### config.mk
export PLATFORM = ihp-sg13g2
export DESIGN_NAME = cxu_fxp_mac
export DESIGN_NICKNAME = d
export VERILOG_FILES = /design/src/rtl/cxu_fxp_mac.sv
export SDC_FILE = /design/constraint.sdc
export NUM_CORES = 2
export LEC_CHECK = 0
export BUFFER_PORTS_ARGS = -buffer_cell sg13g2_buf_4
export CELL_PAD_IN_SITES_DETAIL_PLACEMENT = 0
export CELL_PAD_IN_SITES_GLOBAL_PLACEMENT = 1
export CORE_ASPECT_RATIO = 2
export CORE_MARGIN = 24
export CORE_UTILIZATION = 30
export DETAILED_ROUTE_END_ITERATION = 16
export HOLD_SLACK_MARGIN = 0.05
export PLACE_DENSITY_LB_ADDON = 0.1
export SLEW_MARGIN = 40
export SYNTH_ARGS = -nofsm -noshare
export SYNTH_HDL_FRONTEND = slang
export SYNTH_SLANG_ARGS = --single-unit
### constraint.sdc
create_clock -name clk -period 12.9 [get_ports clk]
set_input_delay 0.645 -clock clk [delete_from_list [all_inputs] [get_ports clk]]
set_output_delay 0.645 -clock clk [all_outputs]
set_load 0.02 [all_outputs]
### src/rtl/cxu_fxp_mac.sv
// rtl/cxu_fxp_mac.sv - fixed-point multiply/accumulate custom function unit
// One command in flight; results scaled by FRAC_W and optionally saturated.
module cxu_fxp_mac #(
   parameter int DATA_W      = 32,
   parameter int FRAC_W      = 10,
   parameter int ACC_W       = 64,
   parameter int NUM_STATES  = 8,
   parameter int PIPE_STAGES = 2,
   parameter int SAT_EN      = 1
) (
   input  logic              clk,
   input  logic              reset,
   input  logic              cmd_valid,
   output logic              cmd_ready,
   input  logic [2:0]        cmd_payload_function_id,
   input  logic [DATA_W-1:0] cmd_payload_inputs_0,
   input  logic [DATA_W-1:0] cmd_payload_inputs_1,
   input  logic [2:0]        cmd_payload_state_id,
   input  logic [3:0]        cmd_payload_cxu_id,
   input  logic              cmd_payload_ready,
   output logic              rsp_valid,
   input  logic              rsp_ready,
   output logic [DATA_W-1:0] rsp_payload_outputs_0,
   output logic              rsp_payload_ready
);

   typedef enum logic [1:0] {IDLE, BUSY, RESP} state_t;

   localparam int PIPE_N = (PIPE_STAGES > 1) ? PIPE_STAGES - 1 : 1;
   localparam int LAST   = PIPE_N - 1;
   localparam int CNT_W  = (PIPE_STAGES > 2) ? $clog2(PIPE_STAGES) : 1;
   localparam logic [CNT_W-1:0] CNT_LAST = CNT_W'(LAST);
   localparam logic signed [ACC_W-1:0] SAT_MAX =
      {{(ACC_W-DATA_W+1){1'b0}}, {(DATA_W-1){1'b1}}};
   localparam logic signed [ACC_W-1:0] SAT_MIN =
      {{(ACC_W-DATA_W+1){1'b1}}, {(DATA_W-1){1'b0}}};

   state_t                    state;
   logic [CNT_W-1:0]          cnt;
   logic [2:0]                op_q;
   logic [2:0]                s_q;
   logic [DATA_W-1:0]         a_q;
   logic signed [2*DATA_W-1:0] p_pipe [PIPE_N];
   logic signed [ACC_W-1:0]   acc [8];
   logic [DATA_W-1:0]         rsp_out;

   logic                      accept;
   logic                      commit;
   logic signed [2*DATA_W-1:0] prod_in;
   logic signed [2*DATA_W-1:0] p_cur;
   logic [2:0]                cur_op;
   logic [2:0]                cur_s;
   logic [DATA_W-1:0]         cur_a;
   logic                      s_ok;
   logic signed [ACC_W-1:0]   acc_rd;
   logic signed [ACC_W-1:0]   p_ext;
   logic signed [ACC_W-1:0]   mac_sum;
   logic signed [ACC_W-1:0]   acc_wr;
   logic                      wr_en;
   logic [DATA_W-1:0]         result;
   logic                      unused_ign;

   assign unused_ign = ^{cmd_payload_cxu_id, cmd_payload_ready};

   assign prod_in = (2*DATA_W)'($signed(cmd_payload_inputs_0)) *
                    (2*DATA_W)'($signed(cmd_payload_inputs_1));
   assign accept  = (state == IDLE) && cmd_valid;

   // A single-stage pipe resolves on the accept edge itself, straight from the bus.
   assign commit = (PIPE_STAGES == 1) ? accept : ((state == BUSY) && (cnt == CNT_LAST));
   assign cur_op = (PIPE_STAGES == 1) ? cmd_payload_function_id : op_q;
   assign cur_s  = (PIPE_STAGES == 1) ? cmd_payload_state_id : s_q;
   assign cur_a  = (PIPE_STAGES == 1) ? cmd_payload_inputs_0 : a_q;
   assign p_cur  = (PIPE_STAGES == 1) ? prod_in : p_pipe[LAST];

   function automatic logic [DATA_W-1:0] fmt(input logic signed [ACC_W-1:0] x);
      logic signed [ACC_W-1:0] sh;
      sh = x >>> FRAC_W;
      if (SAT_EN != 0) begin
         if (sh > SAT_MAX) sh = SAT_MAX;
         else if (sh < SAT_MIN) sh = SAT_MIN;
      end
      return sh[DATA_W-1:0];
   endfunction

   always_comb begin
      s_ok    = int'(cur_s) < NUM_STATES;
      acc_rd  = s_ok ? acc[cur_s] : '0;
      p_ext   = ACC_W'(p_cur);
      mac_sum = acc_rd + p_ext;
      acc_wr  = '0;
      wr_en   = 1'b0;
      result  = '0;
      case (cur_op)
         3'd0: result = fmt(p_ext);
         3'd1: begin
            acc_wr = mac_sum;
            wr_en  = s_ok;
            result = fmt(mac_sum);
         end
         3'd2: result = fmt(acc_rd);
         3'd3: wr_en = s_ok;
         3'd4: begin
            acc_wr = ACC_W'($signed(cur_a)) <<< FRAC_W;
            wr_en  = s_ok;
            result = cur_a;
         end
         default: result = '0;
      endcase
   end

   always_ff @(posedge clk) begin
      if (!reset) begin
         state   <= IDLE;
         cnt     <= '0;
         op_q    <= '0;
         s_q     <= '0;
         a_q     <= '0;
         rsp_out <= '0;
         for (int i = 0; i < PIPE_N; i++) p_pipe[i] <= '0;
         for (int i = 0; i < 8; i++) acc[i] <= '0;
      end else begin
         for (int i = 1; i < PIPE_N; i++) p_pipe[i] <= p_pipe[i-1];
         case (state)
            IDLE: if (cmd_valid) begin
               op_q      <= cmd_payload_function_id;
               s_q       <= cmd_payload_state_id;
               a_q       <= cmd_payload_inputs_0;
               p_pipe[0] <= prod_in;
               cnt       <= '0;
               state     <= (PIPE_STAGES == 1) ? RESP : BUSY;
            end
            BUSY: begin
               if (cnt == CNT_LAST) state <= RESP;
               else cnt <= cnt + 1'b1;
            end
            RESP: if (rsp_ready) state <= IDLE;
            default: state <= IDLE;
         endcase
         if (commit) begin
            rsp_out <= result;
            if (wr_en) acc[cur_s] <= acc_wr;
         end
      end
   end

   assign cmd_ready             = (state == IDLE);
   assign rsp_valid             = (state == RESP);
   assign rsp_payload_outputs_0 = rsp_out;
   assign rsp_payload_ready     = 1'b1;

endmodule

# Word level (Yosys, flattened, before mapping)
# Memories as Yosys holds them, arrays and structs flattened. A register that Yosys moved wholly into a read port is not among the register bits.
# Cells that the tools add are included.
dict set report word_totals {
  ff_bits 73
  mem_bits_rw 576
  input_bits 79
  output_inout_bits 35
  elab_cells 69
  memories 2
}
# memory depth word_bits rd rd_clocked_by_memory_dff write_ports line
set mem_list {}
lappend mem_list {acc 8 64 1 1 8 44} ;# logic signed [ACC_W-1:0] acc [8];
lappend mem_list {p_pipe 1 64 1 0 1 43} ;# logic signed [2*DATA_W-1:0] p_pipe [PIPE_N];
dict set report op_classes {
  n_addsub 2
  n_mul 1
  magnitude_cmp 6
  n_eq_ne 9
  mux 32
  bitwise 1
  reduce_logical 10
}
# op n
set ops {}
lappend ops {{32-bit 2-to-1 mux} 6}
lappend ops {{54-bit by 32-bit > comparator with 1-bit output, second input constant} 3}
lappend ops {{54-bit by 32-bit < comparator with 1-bit output, second input constant} 3}
lappend ops {{64-bit 2-to-1 mux} 2}
lappend ops {{32-bit case mux with 4 select lines} 1}
lappend ops {{64-bit case mux with 2 select lines} 1}
lappend ops {{64-bit OR reduction} 2}
lappend ops {{64-bit adder} 1}
lappend ops {{32-bit by 32-bit multiplier with 64-bit output} 1}
lappend ops {{1-bit 2-to-1 mux} 14}
lappend ops {{3-bit 2-to-1 mux} 3}
lappend ops {{3-bit by 2-bit == test with 1-bit output, second input constant} 2}
lappend ops {{2-bit 2-to-1 mux} 3}
lappend ops {{2-bit case mux with 3 select lines} 1}
lappend ops {{2-bit != test, second input constant} 2}
lappend ops {{2-bit AND reduction} 2}
lappend ops {{3-bit by 1-bit == test with 1-bit output, second input constant} 1}
lappend ops {{3-bit == test, second input constant} 1}
lappend ops {{3-bit zero test} 1}
lappend ops {{3-bit AND reduction} 1}
lappend ops {{3-bit OR reduction} 1}
lappend ops {{2-bit by 1-bit == test with 1-bit output, second input constant} 1}
lappend ops {{2-bit == test, second input constant} 1}
lappend ops {{2-bit zero test} 1}
lappend ops {{6 further kinds} 6}

# Depth between registers and ports, before layout
dict set report logic_depth {
  depth_word 9
  depth_mapped 54
}

# Worst setup path before layout
# OpenSTA, ideal clock, no wires.
dict set report synth_timing {
  path_type {in2reg}
  start {input port cmd_payload_inputs_1[2]}
  end {memory p_pipe[0][62] in the netlist's numbering}
  arrival_ns 5.562
  t_required_ns 12.778
  setup_slack_ns 7.217
  stages 48
  path_cell_list {buf_4 > buf_8 > buf_8 > nand2_1 > xnor2_1 > xnor2_1 > buf_1 > a21o_1 > a221oi_1 > xnor2_1 > nor2b_1 > buf_1 > nand2_1 > a21o_1 > buf_2 > a221oi_1 > a21o_1 > buf_2 > (+12 left out) > a21o_1 > buf_4 > a21oi_1 > o21ai_1 > buf_2 > a22oi_1 > o21ai_1 > a21oi_1 > o21ai_1 > nand2_1 > a21oi_1 > o21ai_1 > nand3_1 > buf_2 > a21o_1 > nand2_1 > a221oi_1 > mux2_1}
}
dict set report synth_via {
  elab_chain_len 2
}
# element line
set synth_rtl {}
lappend synth_rtl {{start: declaration} 17} ;# input logic [DATA_W-1:0] cmd_payload_inputs_1,
lappend synth_rtl {{32-bit by 32-bit multiplier with 64-bit output} 65} ;# assign prod_in = (2*DATA_W)'($signed(cmd_payload_inputs_0)) *
lappend synth_rtl {{64-bit 2-to-1 mux (no source line)} --}
lappend synth_rtl {{end: declaration} 43}
# No other way between the ends.

==> reports/metrics.sh <==
CLOCK_TREE.ROOT_CELL='sg13g2_buf_16'
SYNTH_TOP_CELL_AREA_SHARE_PCT=19.52
POSTLAYOUTCOREUTIL_PCT=30.06
TIMING.CRITICAL_PATH.SLOWEST_CELL_DELAY_NS=0.57
POST_CTS.RESIZED_INSTANCES=0
NUM-NETS-FINAL=13322
CTS-HOLD-FIX-BUFFERS=0
SYNTH_SEQUENTIAL_AREA_RATIO_PCT=19.52
RESIDUAL_OVERFLOW_FROM_GLOBAL_ROUTING=0
POST_DRT_WL_PER_CELL_MICRONS=33.04
GRT_PASS1_VIAS=81380
CORE_AREA_SQ_UM=542400
POST_SYNTH_MAIN_AREA_CONTRIBUTORS='sg13g2_dfrbpq_1 (20%), sg13g2_xnor2_1 (15%), sg13g2_o21ai_1 (9.5%)'
FAILED_CHECKS='max-fanout violations'
HPWLAFTERDP_MICRONS=375600
FINAL_SETUP_VIOLATION_COUNT=0
CRITPATHSLOWESTCELL='sg13g2_nor4_2'
SYN-INSTANCE-COUNT=13163
FILL_CELLS=37489
WORSTMARGINPINSLEW_NS=0.9087
CTSHTREEMAXLEVEL=4
CTS_SETUP_BUFFERS=0
WL_METAL2_MICRONS=264800
HOLD_PATH_CLASS='flip-flop to flip-flop'
CRITICAL_PATH_ENDPOINT_CATEGORY='flip-flop'
STD_CELL_ROWS=275
SETUP.WORST_PATH.START_CLASS='flip-flop'
GRT_SETUP_UNREPAIRED='false'
FANOUT_VIOLATIONS=2
WORST-ENDPOINT-ARRIVAL_NS=9.64
DETAIL_ROUTE.VIAS_PER_CELL=6.510
NETLIST-CELL-TYPE-COUNT=41
EFFECTIVE_UTILIZATION_AT_FLOORPLAN_PCT=30.13
DIE_WIDTH_MICRONS=569.9
CRITPATHKIND='flip-flop to flip-flop'
HOLD_VIOL=0
YOSYS.AREA.TOP_TYPE='sg13g2_dfrbpq_1'
YOSYSWARNINGS=1
INSERTION_DELAY_NS=0.40
WL_METAL4_MICRONS=17670
GRT_PASS1_WL_MICRONS=632600
DR_WL_METAL3_MICRONS=155600
SYN_TO_FINAL_GROWTH_PCT=-0.2266
LAYOUT.CELLS.MOST_COMMON_LIST='sg13g2_nand2_1 (1793), sg13g2_o21ai_1 (1711), sg13g2_xnor2_1 (1649)'
FIRST_ITER_VIOLATIONS=5134
FINAL.MIN_CLOCK_PERIOD_NS=9.380
GP_CONGESTION=0.4667
DIE_Y_MICRONS=1092
TIMING.CRITICAL_PATH.MODE_CELL='sg13g2_o21ai_1'
CRITICAL_PATH_PEAK_FANOUT=8
LAYOUT_COMMONEST_CELL='sg13g2_nand2_1'
REPORT.FINAL.SLEW_VIOL_COUNT=0
NUMCLOCKSINKS=651
NUM_TAP_CELLS=0
WORST_EP_REQUIRED_TIME_NS=13.16
OVERALL_GLOBAL_ROUTING_USAGE_PCT=8.751
CLOCK_PATH_BUFFERS=4
DRT_WL_TOTAL_MICRONS=438000
SYNTH_FLOP_CELL='sg13g2_dfrbpq_1'
CTS_BUFFERS=107
GRT_START_MAX_NET_PINS=9
DR.PASS1.ITERS=5
FINAL.SETUP_SKEW_NS=0.02100
GRT_ANTENNA_BEFORE_REPAIR=11
FMAXACHIEVABLE_MHz=106.6
VIA_COUNT=86309
BUFFER_PORTS.INSERTED=107
SYNTH-SEQ-CELLS=651
POST_ROUTE_CELLS_DRIVE_ABOVE_1_SHARE_PCT=1.910
TRITONCTS='built'
OVERALL_DIE_AREA_SQ_UM=622200
SETUP_TOTAL_NEGATIVE_SLACK_NS=0
MAPPEDNETLISTAREA_SQ_UM=163400
POST-ROUTE-DRC-COUNT=0
CAP_VIOL_MAX_COUNT=0
ANTENNA_VIOLATING_NETS_POST_ROUTE=0
POST-ROUTE-PERIOD-UTIL_PCT=72.71
PATH_CLK_SLEW_NS=0.03
RELSLEWSLACK_PCT=63.76
IOPINCOUNT=114
STATUS='finished with violations'
SYNTHESIS.AREA_PER_INSTANCE_SQ_UM=12.42
[Yosys cell counts, types with 68 or more instances]
master / number
sg13g2_and4_1: 77
sg13g2_dfrbpq_1: 651
sg13g2_xnor2_1: 1649
sg13g2_nand3b_1: 68
sg13g2_o21ai_1: 1711
sg13g2_nand4_1: 261
sg13g2_buf_2: 227
sg13g2_and3_1: 76
sg13g2_nand3_1: 720
sg13g2_xor2_1: 540
sg13g2_nor2_1: 660
sg13g2_buf_4: 192
sg13g2_buf_1: 1140
sg13g2_a21oi_1: 673
sg13g2_nand2b_1: 251
sg13g2_a221oi_1: 76
sg13g2_a21o_1: 296
sg13g2_nand2_1: 1793
sg13g2_nor3_1: 129
sg13g2_and2_1: 278
sg13g2_inv_1: 287
sg13g2_mux2_1: 102
sg13g2_nor2b_1: 167
sg13g2_or2_1: 255
sg13g2_mux4_1: 129
sg13g2_buf_8: 201
sg13g2_a22oi_1: 337
sg13g2_or3_1: 79
[metal layers]
metal | track usage (%) | share of wire, % | vias to the layer above
Metal4 | 0.2292 | 4.0 | 2
Metal2 | 24.86 | 60 | 40286
Metal1 | - | - | 43997
Metal5 | 0 | 0.00023 | -
Metal3 | 11.25 | 36 | 2024
[sequential cells by signal, indices dropped and copies added, names as in the netlist, named ones only]
signal	cells
a_q	32
acc	512
rsp_payload_outputs_0	32
cur_op	3
cur_s	3
p_pipe	64
state	2
[final timing paths]
path	start	endpoint	slack [ns]	depth (start not counted)
max	flip-flop	rsp_payload_outputs_0[8]$_SDFFE_PN0P_	3.52	38
min	acc[6][26]$_SDFFCE_PN0P_	acc[6][26]$_SDFFCE_PN0P_	0.28	2
max reg2reg	flip-flop	rsp_payload_outputs_0[8]$_SDFFE_PN0P_	3.52	38
min reg2reg	acc[6][26]$_SDFFCE_PN0P_	acc[6][26]$_SDFFCE_PN0P_	0.28	2
[metrics by stage]
stage                     instance area, sq um  std cells  setup slack [ns]  hold WS, ns
after global placement                  158000      13134             3.441       0.2744
final                                   163100      13257             3.520       0.2837
after global routing                    163000      13244             2.714       0.2215
after CTS                               163000      13244             3.502       0.2271
after detailed placement                158000      13134             3.534       0.2793
after floorplan                         168200      13814             7.217       0.2624
[critical path: cells and delay by family (launching register included)]
kind                      cells  cell delay, ns
and+or+nand+nor              12            2.19
buffers and inverters         8            2.31
AOI/OAI and AO/OA            15            3.62
muxes                         2            0.48
DFF                           1            0.36
xor gates and xnor gates      1            0.25
[final cells by class]
| type | instances | area (sq um) | area share [%] |
|---|---|---|---|
| inverter | 289 | 1577 | 0.9670 |
| tie | 652 | 4732 | 2.902 |
| antenna | 13 | 70.76 | 0.04340 |
| multi-input combinational | 10438 | 111000 | 68.08 |
| sequential | 651 | 31890 | 19.56 |
| timing repair buffer | 1104 | 8794 | 5.393 |
| clock buffer | 110 | 4990 | 3.060 |
[kinds of logic after synthesis]
kind of cell / after synthesis / share of synthesized area, %
flops: 651 / 19.52
xor+xnor: 2189 / 19.44
mux: 231 / 4.140
other cells: 1 / 0.004441
compound gates: 3101 / 18.52
simple gates: 4917 / 25.82
buf+inv: 2073 / 12.56
Power is not shown: default switching activity piles up to over one toggle a cycle in this logic, so the estimate is an artifact.
